**config.mk**
```make
export PLATFORM = ihp-sg13g2
export DESIGN_NAME = estagio_ula_flat
export DESIGN_NICKNAME = d
export VERILOG_FILES = /design/src/rtl/estagio_ula_if.sv /design/src/rtl/estagio_ula.sv /design/src/flat_wrapper.sv
export SDC_FILE = /design/constraint.sdc
export NUM_CORES = 1
export LEC_CHECK = 0
export BUFFER_PORTS_ARGS = -buffer_cell sg13g2_buf_2
export CAP_MARGIN = 30
export CELL_PAD_IN_SITES_DETAIL_PLACEMENT = 0
export CELL_PAD_IN_SITES_GLOBAL_PLACEMENT = 1
export CORE_MARGIN = 22
export CORE_UTILIZATION = 46
export CTS_BUF_LIST = sg13g2_buf_4
export DETAILED_ROUTE_END_ITERATION = 10
export PLACE_DENSITY = 0.87
export SETUP_SLACK_MARGIN = 0.4
export SLEW_MARGIN = 5
export SYNTH_ARGS = -nofsm -noshare
export SYNTH_HDL_FRONTEND = slang
export SYNTH_SLANG_ARGS = --single-unit
```
**constraint.sdc**
```tcl
create_clock -name clock -period 4.8 [get_ports clock]
set_clock_uncertainty 0.1 [all_clocks]
set_input_delay 0 -clock clock [delete_from_list [all_inputs] [get_ports clock]]
set_output_delay 0 -clock clock [all_outputs]
set_load 0.02 [all_outputs]
```
**src/rtl/estagio_ula_if.sv**
```systemverilog
`default_nettype none
// +--------------------------------------------------------------------+
// | estagio_ula_if : decode-side and mux-side bus of the execute stage |
// | Rev 1.0                                                            |
// +--------------------------------------------------------------------+
interface estagio_ula_if #(
  parameter int LARGURA = 32
) ();
  logic               valido_in;
  logic               pronto_out;
  logic [1:0]         alu_op;
  logic [5:0]         funct;
  logic [LARGURA-1:0] op_a;
  logic [LARGURA-1:0] op_b;
  logic               descarta;
  logic               valido_out;
  logic               pronto_in;
  logic [LARGURA-1:0] entrada1;
  logic [LARGURA-1:0] entrada2;
  logic [LARGURA-1:0] entrada3;
  logic [LARGURA-1:0] entrada4;
  logic [LARGURA-1:0] entrada5;
  logic [LARGURA-1:0] entrada6;
  logic [3:0]         seletor;
  logic               overflow;
  logic               erro;

  modport slave (
    input  valido_in, alu_op, funct, op_a, op_b, descarta, pronto_in,
    output pronto_out, valido_out, entrada1, entrada2, entrada3,
           entrada4, entrada5, entrada6, seletor, overflow, erro
  );

  modport master (
    output valido_in, alu_op, funct, op_a, op_b, descarta, pronto_in,
    input  pronto_out, valido_out, entrada1, entrada2, entrada3,
           entrada4, entrada5, entrada6, seletor, overflow, erro
  );
endinterface
`default_nettype wire

```
**src/rtl/estagio_ula.sv**
```systemverilog
`default_nettype none
// +--------------------------------------------------------------------+
// | estagio_ula : registered execute-stage front end, decodes the ALU  |
// | code and precomputes all six candidate results for the result mux  |
// | Rev 1.0                                                            |
// +--------------------------------------------------------------------+
module estagio_ula #(
  parameter int LARGURA = 32
) (
  input  logic         clock,
  input  logic         reset_n,
  estagio_ula_if.slave bus
);
  localparam int MSB = LARGURA - 1;

  localparam logic [3:0] C_OP_AND = 4'b0000;
  localparam logic [3:0] C_OP_OR  = 4'b0001;
  localparam logic [3:0] C_OP_ADD = 4'b0010;
  localparam logic [3:0] C_OP_SUB = 4'b0110;
  localparam logic [3:0] C_OP_SLT = 4'b0111;
  localparam logic [3:0] C_OP_NOR = 4'b1100;

  typedef enum logic {VAZIO = 1'b0, CHEIO = 1'b1} estado_t;

  estado_t r_estado;
  estado_t w_proximo;

  logic               w_valido;
  logic               w_pronto;
  logic               w_aceita;
  logic               w_consome;
  logic [3:0]         w_codigo;
  logic               w_erro;
  logic [LARGURA-1:0] w_soma;
  logic [LARGURA:0]   w_dif_ext;
  logic               w_ovf_add;
  logic               w_ovf_sub;
  logic               w_overflow;

  logic [LARGURA-1:0] r_e1, r_e2, r_e3, r_e4, r_e5, r_e6;
  logic [3:0]         r_seletor;
  logic               r_overflow;
  logic               r_erro;

  assign w_valido  = (r_estado == CHEIO);
  assign w_pronto  = !w_valido || bus.pronto_in;
  assign w_consome = w_valido && bus.pronto_in;
  // A flushed operation must never reach the data registers.
  assign w_aceita  = bus.valido_in && w_pronto && !bus.descarta;

  always_comb begin
    w_codigo = C_OP_ADD;
    w_erro   = 1'b0;
    case (bus.alu_op)
      2'b00: w_codigo = C_OP_ADD;
      2'b01: w_codigo = C_OP_SUB;
      2'b10: begin
        case (bus.funct)
          6'b100100: w_codigo = C_OP_AND;
          6'b100101: w_codigo = C_OP_OR;
          6'b100000: w_codigo = C_OP_ADD;
          6'b100010: w_codigo = C_OP_SUB;
          6'b101010: w_codigo = C_OP_SLT;
          6'b100111: w_codigo = C_OP_NOR;
          default:   w_erro   = 1'b1;
        endcase
      end
      default: w_erro = 1'b1;
    endcase
  end

  // Sign-extended subtraction cannot overflow, so its top bit is the true A<B.
  assign w_soma    = bus.op_a + bus.op_b;
  assign w_dif_ext = {bus.op_a[MSB], bus.op_a} - {bus.op_b[MSB], bus.op_b};
  assign w_ovf_add = (bus.op_a[MSB] == bus.op_b[MSB]) && (w_soma[MSB] != bus.op_a[MSB]);
  assign w_ovf_sub = (bus.op_a[MSB] != bus.op_b[MSB]) && (w_dif_ext[MSB] != bus.op_a[MSB]);

  always_comb begin
    w_overflow = 1'b0;
    if (w_codigo == C_OP_ADD) begin
      w_overflow = w_ovf_add;
    end else if (w_codigo == C_OP_SUB) begin
      w_overflow = w_ovf_sub;
    end
  end

  always_comb begin
    w_proximo = r_estado;
    if (bus.descarta) begin
      w_proximo = VAZIO;
    end else begin
      case (r_estado)
        VAZIO: if (w_aceita) w_proximo = CHEIO;
        CHEIO: begin
          if (w_aceita) begin
            w_proximo = CHEIO;
          end else if (w_consome) begin
            w_proximo = VAZIO;
          end
        end
        default: w_proximo = VAZIO;
      endcase
    end
  end

  always_ff @(posedge clock or negedge reset_n) begin
    if (!reset_n) begin
      r_estado <= VAZIO;
    end else begin
      r_estado <= w_proximo;
    end
  end

  always_ff @(posedge clock or negedge reset_n) begin
    if (!reset_n) begin
      r_e1       <= '0;
      r_e2       <= '0;
      r_e3       <= '0;
      r_e4       <= '0;
      r_e5       <= '0;
      r_e6       <= '0;
      r_seletor  <= 4'b0000;
      r_overflow <= 1'b0;
      r_erro     <= 1'b0;
    end else if (w_aceita) begin
      r_e1       <= bus.op_a & bus.op_b;
      r_e2       <= bus.op_a | bus.op_b;
      r_e3       <= w_soma;
      r_e4       <= w_dif_ext[MSB:0];
      r_e5       <= {{(LARGURA-1){1'b0}}, w_dif_ext[LARGURA]};
      r_e6       <= ~(bus.op_a | bus.op_b);
      r_seletor  <= w_codigo;
      r_overflow <= w_overflow;
      r_erro     <= w_erro;
    end
  end

  assign bus.pronto_out = w_pronto;
  assign bus.valido_out = w_valido;
  assign bus.entrada1   = r_e1;
  assign bus.entrada2   = r_e2;
  assign bus.entrada3   = r_e3;
  assign bus.entrada4   = r_e4;
  assign bus.entrada5   = r_e5;
  assign bus.entrada6   = r_e6;
  assign bus.seletor    = r_seletor;
  assign bus.overflow   = r_overflow;
  assign bus.erro       = r_erro;
endmodule
`default_nettype wire

```
**src/flat_wrapper.sv**
```systemverilog
// flat-port wrapper written by rule: the top's interface ports become plain ports
module estagio_ula_flat 
#(
  parameter int LARGURA = 32
)
  (clock, reset_n, bus_valido_in, bus_alu_op, bus_funct, bus_op_a, bus_op_b, bus_descarta, bus_pronto_in, bus_pronto_out, bus_valido_out, bus_entrada1, bus_entrada2, bus_entrada3, bus_entrada4, bus_entrada5, bus_entrada6, bus_seletor, bus_overflow, bus_erro);
  estagio_ula_if #(.LARGURA(LARGURA)) bus_i ();
  input  logic clock;
  input  logic reset_n;
  input wire logic [$bits(bus_i.valido_in)-1:0] bus_valido_in;
  input wire logic [$bits(bus_i.alu_op)-1:0] bus_alu_op;
  input wire logic [$bits(bus_i.funct)-1:0] bus_funct;
  input wire logic [$bits(bus_i.op_a)-1:0] bus_op_a;
  input wire logic [$bits(bus_i.op_b)-1:0] bus_op_b;
  input wire logic [$bits(bus_i.descarta)-1:0] bus_descarta;
  input wire logic [$bits(bus_i.pronto_in)-1:0] bus_pronto_in;
  output wire logic [$bits(bus_i.pronto_out)-1:0] bus_pronto_out;
  output wire logic [$bits(bus_i.valido_out)-1:0] bus_valido_out;
  output wire logic [$bits(bus_i.entrada1)-1:0] bus_entrada1;
  output wire logic [$bits(bus_i.entrada2)-1:0] bus_entrada2;
  output wire logic [$bits(bus_i.entrada3)-1:0] bus_entrada3;
  output wire logic [$bits(bus_i.entrada4)-1:0] bus_entrada4;
  output wire logic [$bits(bus_i.entrada5)-1:0] bus_entrada5;
  output wire logic [$bits(bus_i.entrada6)-1:0] bus_entrada6;
  output wire logic [$bits(bus_i.seletor)-1:0] bus_seletor;
  output wire logic [$bits(bus_i.overflow)-1:0] bus_overflow;
  output wire logic [$bits(bus_i.erro)-1:0] bus_erro;
  assign bus_i.valido_in = bus_valido_in;
  assign bus_i.alu_op = bus_alu_op;
  assign bus_i.funct = bus_funct;
  assign bus_i.op_a = bus_op_a;
  assign bus_i.op_b = bus_op_b;
  assign bus_i.descarta = bus_descarta;
  assign bus_i.pronto_in = bus_pronto_in;
  assign bus_pronto_out = bus_i.pronto_out;
  assign bus_valido_out = bus_i.valido_out;
  assign bus_entrada1 = bus_i.entrada1;
  assign bus_entrada2 = bus_i.entrada2;
  assign bus_entrada3 = bus_i.entrada3;
  assign bus_entrada4 = bus_i.entrada4;
  assign bus_entrada5 = bus_i.entrada5;
  assign bus_entrada6 = bus_i.entrada6;
  assign bus_seletor = bus_i.seletor;
  assign bus_overflow = bus_i.overflow;
  assign bus_erro = bus_i.erro;
  estagio_ula #(.LARGURA(LARGURA)) u_core (.clock(clock), .reset_n(reset_n), .bus(bus_i));
endmodule
```
==> results of run 1 <==
synthesized netlist by cell type:
library cell,instances
dfrbpq_1,167
o21ai_1,160
nand2_1,136
buf_1,103
a21oi_1,80
nor2_1,75
inv_1,73
xnor2_1,45
a21o_1,43
xor2_1,38
nand3_1,35
nor2b_1,32
nor3_1,30
nand2b_1,29
mux2_1,27
a221oi_1,21
buf_4,16
and2_1,14
a22oi_1,12
and3_1,10
nor4_1,10
buf_8,8
buf_2,7
or2_1,7
or3_1,5
or4_1,5
nand3b_1,3
nand4_1,3
a21oi_2,2
nand2b_2,2
or4_2,2
and4_1,1
and4_2,1
nor2_2,1
tielo,1
cell type report:
| type | count | share of cell area, % |
|---|---|---|
| multi-input combinational | 829 | 36.5 |
| timing repair buffer | 466 | 21.5 |
| inverter | 73 | 1.75 |
| tie | 31 | 0.990 |
| clock buffer | 49 | 3.13 |
| sequential | 167 | 36.0 |
| clock inverter | 7 | 0.168 |
report_power, final:
part	switching [mW]	internal (mW)
Clock	0.373	0.378
Combinational	0.512	0.356
Sequential	0.0788	2.15
path summary, 6_finish.rpt:
kind / start / end / cells past startpoint
worst min register to register: u_core.bus.entrada4[2]$_DFFE_PN0P_ / u_core.bus.entrada4[2]$_DFFE_PN0P_ / 2
max in group asynchronous: reset_n / u_core.bus.entrada6[12]$_DFFE_PN0P_ / 8
worst max register to register: u_core.bus.valido_out$_DFF_PN0_ / u_core.bus.entrada1[9]$_DFFE_PN0P_ / 9
min in group clock: bus_pronto_in / u_core.bus.entrada4[28]$_DFFE_PN0P_ / 5
worst max-delay path: bus_op_a[2] / u_core.bus.entrada5[0]$_DFFE_PN0P_ / 17
worst min-delay path: reset_n / u_core.bus.entrada2[20]$_DFFE_PN0P_ / 2
logic make-up after synthesis:
logic type      synth area share (%)
other cells                   0.0401
buf+inv                         9.00
simple gates                    18.8
compound gates                  17.6
xor+xnor                        6.65
mux                             2.70
flops                           45.2
flip-flops by register name, summed over array words and instances, names as in the netlist:
name	count
u_core.bus.entrada1	32
u_core.bus.entrada2	32
u_core.bus.entrada4	32
u_core.bus.entrada6	32
u_core.bus.entrada3	31
u_core.bus.seletor	4
u_core.bus.entrada5	1
u_core.bus.erro	1
u_core.bus.overflow	1
u_core.bus.valido_out	1
metal layers:
layer	vias to the layer above	track usage [%]	share of wire, %
Metal3	171	16.6	46
Metal1	4926	-	-
Metal4	0	0	2.1
Metal5	-	0	0
Metal2	4384	24.5	52
==> flow_summary.yaml, run 1 <==
route:
  metal3RoutedLength_mm: 21.0
  vias_per_cell: 5.85
  drc: 0
  wl_metal2_mm: 23.7
  wl_per_cell_um: 28.1
  ant_nets: 0
  drt_pass1_iterations: 5
  drt_iter0_drc: 439
  vias: 9481
  routed-wl-metal4_um: 943
  detail_route.wirelength_mm: 45.6
sta:
  drv_fanout: 1
  slew_viol_final: 0
  hold_viol_final: 0
  rsz0062_at_grt: "no"
  tightest_slew_ps: 403
  setup_viol: 0
  setup_slack_ps: 1660
  period_share_pct: 65.4
  holdWs_ps: 76.5
  relSlewSlack_pct: 83.9
  period_needed_ps: 3140
  setup_tns_ps: 0
  max_freq_ghz: 0.318
yosys:
  ys_warn_count: 1
  avgSynthCellArea_um2: 15.0
  ys_types: 35
  ys_seq_area_share_pct: 45.2
  ys_ff_latch: 167
  synth_area_leaders: "dfrbpq_1 45%, o21ai_1 8.0%, nand2_1 5.4%"
  synth_area_leader_cell: "dfrbpq_1"
  synth_top_area_share_pct: 45.2
  synthCells: 1204
  syn-cell-area_um2: 18100
clocking:
  cts-buffers-inserted: 49
  clkTransAtPathRegs_ps: 50
  cts_setup_buffers: 0
  cts_resized: 0
  cts_buffer_depth: 3
  clock_sinks: 167
  cts.htree.levels: 5
  root_buffer: "buf_4"
  cts_tree: "built"
  holdBufCountCts: 116
  clkLatencyLatePin_ps: 390
worst_setup_path:
  cp-end-kind: "flop"
  crit_type: "in -> reg"
  cp.buffers_inverters: 5
  start_kind: "input port"
  critPathMaxFanout: 8
  worstPathRequired_ps: 4990
  critPathArrivalTime_ps: 3330
  cp_slowest_stage_delay_ps: 390
  crit_chain: "dlygate4sd3_1, buf_2, buf_1, nand2b_1, and3_1, or4_1, a221oi_1, or4_1, and3_1, a221oi_1, or4_1, a221oi_1, nor3_1, dlygate4sd3_1, a21oi_1, dlygate4sd3_1, mux2_1"
  critPathTopFamily: "buffers and inverters"
  cp_slowest_cell: "dlygate4sd3_1"
  r2r_setup_slack_ps: 2670
cells_and_area:
  fin_cells: 1622
  fin_area_um2: 22700
  n_fill_cell: 2112
  seq_area_um2: 8180
  antennaDiodeCount: 0
  final_common_cell: "buf_2"
  layout_common_cells: "245 x buf_2, 167 x dfrbpq_1, 160 x o21ai_1"
  drive_above_1_share_pct: 18.6
  area_growth_pct: 25.5
  multi_input_area_um2: 8290
  final_core_util_pct: 58.3
  nets: 1694
global_route:
  gr-total-overflow: 0
  grt_pass1_vias: 9836
  grt_usage_pct: 10.1
  antenna_found_initial: 0
  grt_pass1_wl_mm: 68.6
  grt_max_degree: 17
placed_design:
  place_inst: 1450
  pre_cts_ws_ps: 2050
  io_buffers: 245
  placed_area_um2: 20100
  place_congestion: 0.587
  dp_hpwl_mm: 35.8
die:
  num_rows: 52
  die_h_um: 242
  die_x_um: 242
  dieArea_um2: 58800
  n_tap_cell: 0
  initial_core_util_pct: 46.5
  ios: 277
  core_um2: 39000
pwr:
  p_leak_nw: 1160
  vdd_drop_max_v: 0.00577
  power_mw: 3.84
  p_per_area_nw_per_um2: 169
run_status:
  status: "complete, but fails checks"
  violations: "fanout limit"
flow_run:
  drv_cap: 0
worst_hold_path:
  min_path_type: "in -> async"
Note: power is estimated with default switching activity, not from simulation.
==> run 2: changes to the inputs <==
--- a/config.mk
+++ b/config.mk
@@ -10,10 +10,10 @@
 export CELL_PAD_IN_SITES_DETAIL_PLACEMENT = 0
 export CELL_PAD_IN_SITES_GLOBAL_PLACEMENT = 1
 export CORE_MARGIN = 22
-export CORE_UTILIZATION = 46
+export CORE_UTILIZATION = 39
 export CTS_BUF_LIST = sg13g2_buf_4
 export DETAILED_ROUTE_END_ITERATION = 10
-export PLACE_DENSITY = 0.87
+export PLACE_DENSITY = 0.78
 export SETUP_SLACK_MARGIN = 0.4
 export SLEW_MARGIN = 5
 export SYNTH_ARGS = -nofsm -noshare
==> constraint.sdc (replaced) <==
create_clock -name clock -period 2.75 [get_ports clock]
set_clock_uncertainty 0.1 [all_clocks]
set_input_delay 0 -clock clock [delete_from_list [all_inputs] [get_ports clock]]
set_output_delay 0 -clock clock [all_outputs]
set_load 0.02 [all_outputs]
==> flow_summary.yaml, run 2 (synthesized netlist as in run 1, its figures left out) <==
clocking:
  root_buffer: "buf_4"
  cts-buffers-inserted: 49
  clock_sinks: 167
  clkTransAtPathRegs_ps: 50
  cts_buffer_depth: 3
  clkLatencyLatePin_ps: 390
  cts.htree.levels: 5
  cts_tree: "built"
worst_setup_path:
  cp_slowest_stage_delay_ps: 380
  crit_end: "u_core.bus.overflow$_DFFE_PN0P_"
  start_kind: "input port"
  ff2ff_path_depth: 9
  worstPathRequired_ps: 2910
  r2r_start: "u_core.bus.valido_out$_DFF_PN0_"
  crit_start: "bus_op_a[17]"
  critPathArrivalTime_ps: 2470
  crit_top_cell: "o21ai_1"
  worst-path-stages: 16
  crit_type: "in -> reg"
  critPathMaxFanout: 7
  cp.buffers_inverters: 3
  critPathTopFamily: "simple AND/OR/NAND/NOR gates"
  cp-end-kind: "flop"
  timing.rr.end: "u_core.bus.entrada6[26]$_DFFE_PN0P_"
  crit_chain: "buf_2, dlygate4sd3_1, buf_1, xor2_1, and2_1, and3_1, o21ai_1, a21o_1, o21ai_1, a221oi_1, or4_2, nand3_1, a221oi_1, nand2b_2, mux2_1, o21ai_1"
  r2r_setup_slack_ps: 720
  cp_slowest_cell: "dlygate4sd3_1"
placed_design:
  dp_hpwl_mm: 36.9
  place_inst: 1454
  io_buffers: 245
  pre_cts_ws_ps: 50.3
  placed_area_um2: 20100
  place_congestion: 0.583
cells_and_area:
  drive_above_1_share_pct: 18.7
  area_growth_pct: 29.1
  layout_common_cells: "253 x buf_2, 167 x dfrbpq_1, 160 x o21ai_1"
  fin_cells: 1674
  multi_input_area_um2: 8320
  final_core_util_pct: 51.4
  n_fill_cell: 2667
  final_common_cell: "buf_2"
  seq_area_um2: 8180
  nets: 1746
  fin_area_um2: 23400
  antennaDiodeCount: 0
route:
  vias: 9622
  drt_iter0_drc: 357
  ant_nets: 0
  drt_pass1_iterations: 4
  vias_per_cell: 5.75
  wl_per_cell_um: 28.6
  drc: 0
  detail_route.wirelength_mm: 47.9
sta:
  setup_slack_ps: 445
  holdWs_ps: 22.9
  drv_fanout: 1
  setup_tns_ps: 0
  hold_viol_final: 0
  setup_viol: 0
  period_needed_ps: 2300
  tightest_slew_ps: 372
  max_freq_ghz: 0.434
  period_share_pct: 83.8
  slew_viol_final: 0
  rsz0062_at_grt: "yes"
  relSlewSlack_pct: 85.2
die:
  ios: 277
  die_x_um: 259
  num_rows: 56
  die_h_um: 259
  n_tap_cell: 0
  dieArea_um2: 67300
  initial_core_util_pct: 39.8
  core_um2: 45500
pwr:
  seq_power_share_pct: 57.0
  p_per_area_nw_per_um2: 291
  power_mw: 6.80
  vdd_drop_max_v: 0.00443
  p_switching_mw: 1.71
  p_int_mw: 5.08
  p_leak_nw: 1520
  swShare_pct: 25.2
  comb_power_share_pct: 23.5
  pwr-share-clk_pct: 19.5
run_status:
  status: "complete, but fails checks"
  violations: "fanout limit"
global_route:
  gr-total-overflow: 0
  grt_usage_pct: 9.13
  grt_pass1_wl_mm: 71.3
  antenna_found_initial: 0
  use_metal4_pct: 0.198
  grt_max_degree: 17
  grt_pass1_vias: 10064
  use_metal2_pct: 21.2
  use_metal3_pct: 15.7
  busiest_layer: "Metal2"
flow_run:
  drv_cap: 0
worst_hold_path:
  min_path_type: "in -> reg"
  worst_hold_startpoint: "bus_pronto_in"
run 2: worst register-to-register path: cells and delay by family (launching register included):
family | cells | stage delay (ps)
buffers and inverters | 5 | 1090
and+or+nand+nor | 3 | 460
DFF | 1 | 180
AOI/OAI and AO/OA | 1 | 90
run 2: routing by layer:
layer | vias to the layer above | wire [um]
Metal1 | 5030 | -
Metal2 | 4477 | 24400
Metal3 | 115 | 22600
Metal4 | 0 | 842
Metal5 | - | 0
run 2: how the worst min path moves through the flow:
stage	to	slack, ps	depth (start not counted)
global route	u_core.bus.entrada1[5]$_DFFE_PN0P_	4	4
floorplan	u_core.bus.valido_out$_DFF_PN0_	-50	1
finish	u_core.bus.entrada4[13]$_DFFE_PN0P_	20	4
detailed placement	u_core.bus.valido_out$_DFF_PN0_	30	2
CTS	u_core.bus.entrada4[7]$_DFFE_PN0P_	5	4
global placement	u_core.bus.valido_out$_DFF_PN0_	20	2
run 2: what timing repair did:
item,4_1_cts,5_1_grt
endpoints found under the setup margin,0,9
hold buffers,141,2
gates resized for setup,0,5
setup buffers,0,21
endpoints found under the hold margin,178,3
run 2: area by class of cell:
class | instances | area share (%)
clock buffers | 49 | 3.04
multi-input cells | 829 | 35.6
clock inverters | 7 | 0.163
repair buffers | 518 | 23.6
tie cells | 31 | 0.962
inverters | 73 | 1.70
flip-flops and latches | 167 | 35.0
run 2: power by group through the flow:
| stage | logic (mW) | registers [mW] | clock network, mW |
|---|---|---|---|
| floorplan | 0.638 | 4.12 | 0 |
| global placement | 1.43 | 3.91 | 0 |
| detailed placement | 1.43 | 3.91 | 0 |
| CTS | 1.58 | 3.88 | 1.34 |
| global route | 1.74 | 3.90 | 1.45 |
| finish | 1.59 | 3.88 | 1.33 |
==> run 3: changes to the inputs <==
--- a/config.mk
+++ b/config.mk
@@ -5,15 +5,16 @@
 export SDC_FILE = /design/constraint.sdc
 export NUM_CORES = 1
 export LEC_CHECK = 0
+export ABC_AREA = 1
 export BUFFER_PORTS_ARGS = -buffer_cell sg13g2_buf_2
 export CAP_MARGIN = 30
 export CELL_PAD_IN_SITES_DETAIL_PLACEMENT = 0
 export CELL_PAD_IN_SITES_GLOBAL_PLACEMENT = 1
 export CORE_MARGIN = 22
-export CORE_UTILIZATION = 39
+export CORE_UTILIZATION = 42
 export CTS_BUF_LIST = sg13g2_buf_4
 export DETAILED_ROUTE_END_ITERATION = 10
-export PLACE_DENSITY = 0.78
+export PLACE_DENSITY = 0.82
 export SETUP_SLACK_MARGIN = 0.4
 export SLEW_MARGIN = 5
 export SYNTH_ARGS = -nofsm -noshare
==> constraint.sdc (replaced) <==
create_clock -name clock -period 2.3 [get_ports clock]
set_clock_uncertainty 0.1 [all_clocks]
set_input_delay 0 -clock clock [delete_from_list [all_inputs] [get_ports clock]]
set_output_delay 0 -clock clock [all_outputs]
set_load 0.02 [all_outputs]
==> flow_summary.yaml, run 3 <==
clocking:
  cts-buffers-inserted: 49
  clkTransAtPathRegs_ps: 40
  clock_sinks: 167
  cts_tree: "built"
  cts_buffer_depth: 3
  clkLatencyLatePin_ps: 390
  cts.htree.levels: 5
  root_buffer: "buf_4"
cells_and_area:
  area_growth_pct: 39.1
  seq_area_um2: 8180
  n_fill_cell: 2095
  layout_common_cells: "255 x buf_2, 183 x nor2_1, 167 x dfrbpq_1"
  multi_input_area_um2: 7280
  fin_cells: 1750
  antennaDiodeCount: 0
  final_common_cell: "buf_2"
  nets: 1822
  drive_above_1_share_pct: 23.9
global_route:
  grt_pass1_wl_mm: 66.1
  grt_pass1_vias: 9629
  gr-total-overflow: 0
  grt_max_degree: 17
  antenna_found_initial: 0
  grt_usage_pct: 9.61
pwr:
  pwr-share-clk_pct: 19.3
  seq_power_share_pct: 57.3
  vdd_drop_max_v: 0.00495
  p_switching_mw: 1.93
  power_mw: 7.95
  comb_power_share_pct: 23.3
  p_per_area_nw_per_um2: 340
  swShare_pct: 24.3
  p_int_mw: 6.02
  p_leak_nw: 1160
placed_design:
  place_congestion: 0.561
  dp_hpwl_mm: 33.3
  place_inst: 1466
  io_buffers: 245
  pre_cts_ws_ps: -18.5
sta:
  rsz0062_at_grt: "yes"
  drv_fanout: 1
  setup_viol: 0
  slew_viol_final: 0
  setup_slack_ps: 169
  relSlewSlack_pct: 88.5
  max_freq_ghz: 0.469
  tightest_slew_ps: 287
  hold_viol_final: 0
  holdWs_ps: 39.2
  period_needed_ps: 2130
  period_share_pct: 92.6
yosys:
  synthFlopType: "dfrbpq_1"
  ys_seq_area_share_pct: 48.6
  ys_warn_count: 1
  avgSynthCellArea_um2: 14.3
  ys_ff_latch: 167
  synth_area_leader_cell: "dfrbpq_1"
  synth_area_leaders: "dfrbpq_1 49%, nor2_1 8.0%, a21oi_1 7.4%"
  synth_top_area_share_pct: 48.6
  ys_types: 33
  synth.most_common_cell: "nor2_1"
  ys_top_cells_by_count: "186 x nor2_1, 167 x dfrbpq_1, 161 x nand2_1"
  synthCells: 1175
  syn-cell-area_um2: 16800
route:
  vias: 9440
  detail_route.wirelength_mm: 44.9
  drc: 0
  vias_per_cell: 5.39
  drt_pass1_iterations: 5
  ant_nets: 0
  wl_per_cell_um: 25.7
  drt_iter0_drc: 441
worst_setup_path:
  crit_top_cell: "buf_1"
  cp_slowest_cell: "o21ai_1"
  critPathMaxFanout: 4
  cp_slowest_stage_delay_ps: 150
  critPathArrivalTime_ps: 2320
  start_kind: "input port"
  cp.buffers_inverters: 25
  critPathTopFamily: "buffers and inverters"
  worstPathRequired_ps: 2480
  crit_type: "in -> reg"
  cp-end-kind: "flop"
die:
  num_rows: 52
  ios: 277
  n_tap_cell: 0
  initial_core_util_pct: 42.9
  core_um2: 39200
  die_h_um: 244
  dieArea_um2: 59600
  die_x_um: 244
worst_hold_path:
  min_path_type: "in -> reg"
run_status:
  violations: "fanout limit"
  status: "complete, but fails checks"
flow_run:
  drv_cap: 0
## run 3: cell types whose count changed after synthesis, sizes merged, moves of 56 or more
| cell | delta |
|---|---|
| o21ai | -101 |
| nor2 | +112 |
| nand2 | +87 |
| a21oi | +56 |
| inv | +79 |
| buf | -67 |
## run 3: layout make-up
class / count / share of cell area [%]
clock inverters: 7 / 0.163
inverters: 152 / 3.63
clock buffers: 49 / 3.04
repair buffers: 556 / 26.2
multi-input cells: 788 / 31.1
tie cells: 31 / 0.961
flip-flops and latches: 167 / 35.0
## run 3: path summary, 6_finish.rpt
kind	cells after the start	slack (ps)	startpoint	endpoint
max	32	170	bus_op_b[0]	u_core.bus.entrada3[4]$_DFFE_PN0P_
min	7	40	bus_op_a[12]	u_core.bus.entrada3[13]$_DFFE_PN0P_
max reg2reg	9	370	u_core.bus.valido_out$_DFF_PN0_	u_core.bus.entrada2[2]$_DFFE_PN0P_
min reg2reg	2	190	u_core.bus.entrada2[7]$_DFFE_PN0P_	u_core.bus.entrada2[7]$_DFFE_PN0P_
max in group asynchronous	5	1200	reset_n	u_core.bus.entrada3[14]$_DFFE_PN0P_
min in group asynchronous	2	110	reset_n	u_core.bus.entrada1[22]$_DFFE_PN0P_
## run 3: worst register-to-register path: stages, from the launching register on
cell	delay, ps
dfrbpq_1	180
nand2b_1	70
nand2_1	260
buf_2	220
buf_2	140
buf_1	140
buf_1	160
nor2_1	120
a21oi_1	50
dlygate4sd3_1	380
## run 3: cell families after synthesis
kind of cell	share of synthesized area (%)
AND/OR/NAND/NOR	24.0
AO/OA/AOI/OAI	12.8
buffers and inverters	8.79
flip-flops	48.6
XOR/XNOR	4.83
multiplexers	0.863
other	0.0431
## run 3: timing repair
action | 4_1_cts | 5_1_grt
setup endpoints to repair | 1 | 33
setup buffers | 24 | 40
resized for setup | 2 | 42
pin swaps | 1 | 9
hold endpoints to repair | 183 | 1
hold buffers | 163 | 1
## run 3: power by group through the flow
stage                     Clock (mW)  Sequential (mW)  Combinational, mW
after floorplan                    0             4.83              0.627
after global placement             0             4.59               1.54
after detailed placement           0             4.60               1.55
after CTS                       1.55             4.56               1.80
after global routing            1.68             4.59               2.02
final                           1.54             4.56               1.86
## run 3: metal layers
| layer | wire, um | global-route usage [%] |
|---|---|---|
| Metal4 | 1430 | 0.259 |
| Metal2 | 23800 | 23.7 |
| Metal5 | 0 | 0 |
| Metal3 | 19700 | 15.4 |
## run 3: per-stage QoR
stage | utilization [%] | setup TNS [ps] | instance area [um^2]
after floorplan | - | 0 | 17100
after global placement | 49.1 | 0 | 19300
after detailed placement | 49.1 | -31.8 | 19300
after CTS | 58.3 | 0 | 22900
after global routing | 59.6 | 0 | 23400
final | 59.6 | 0 | 23400
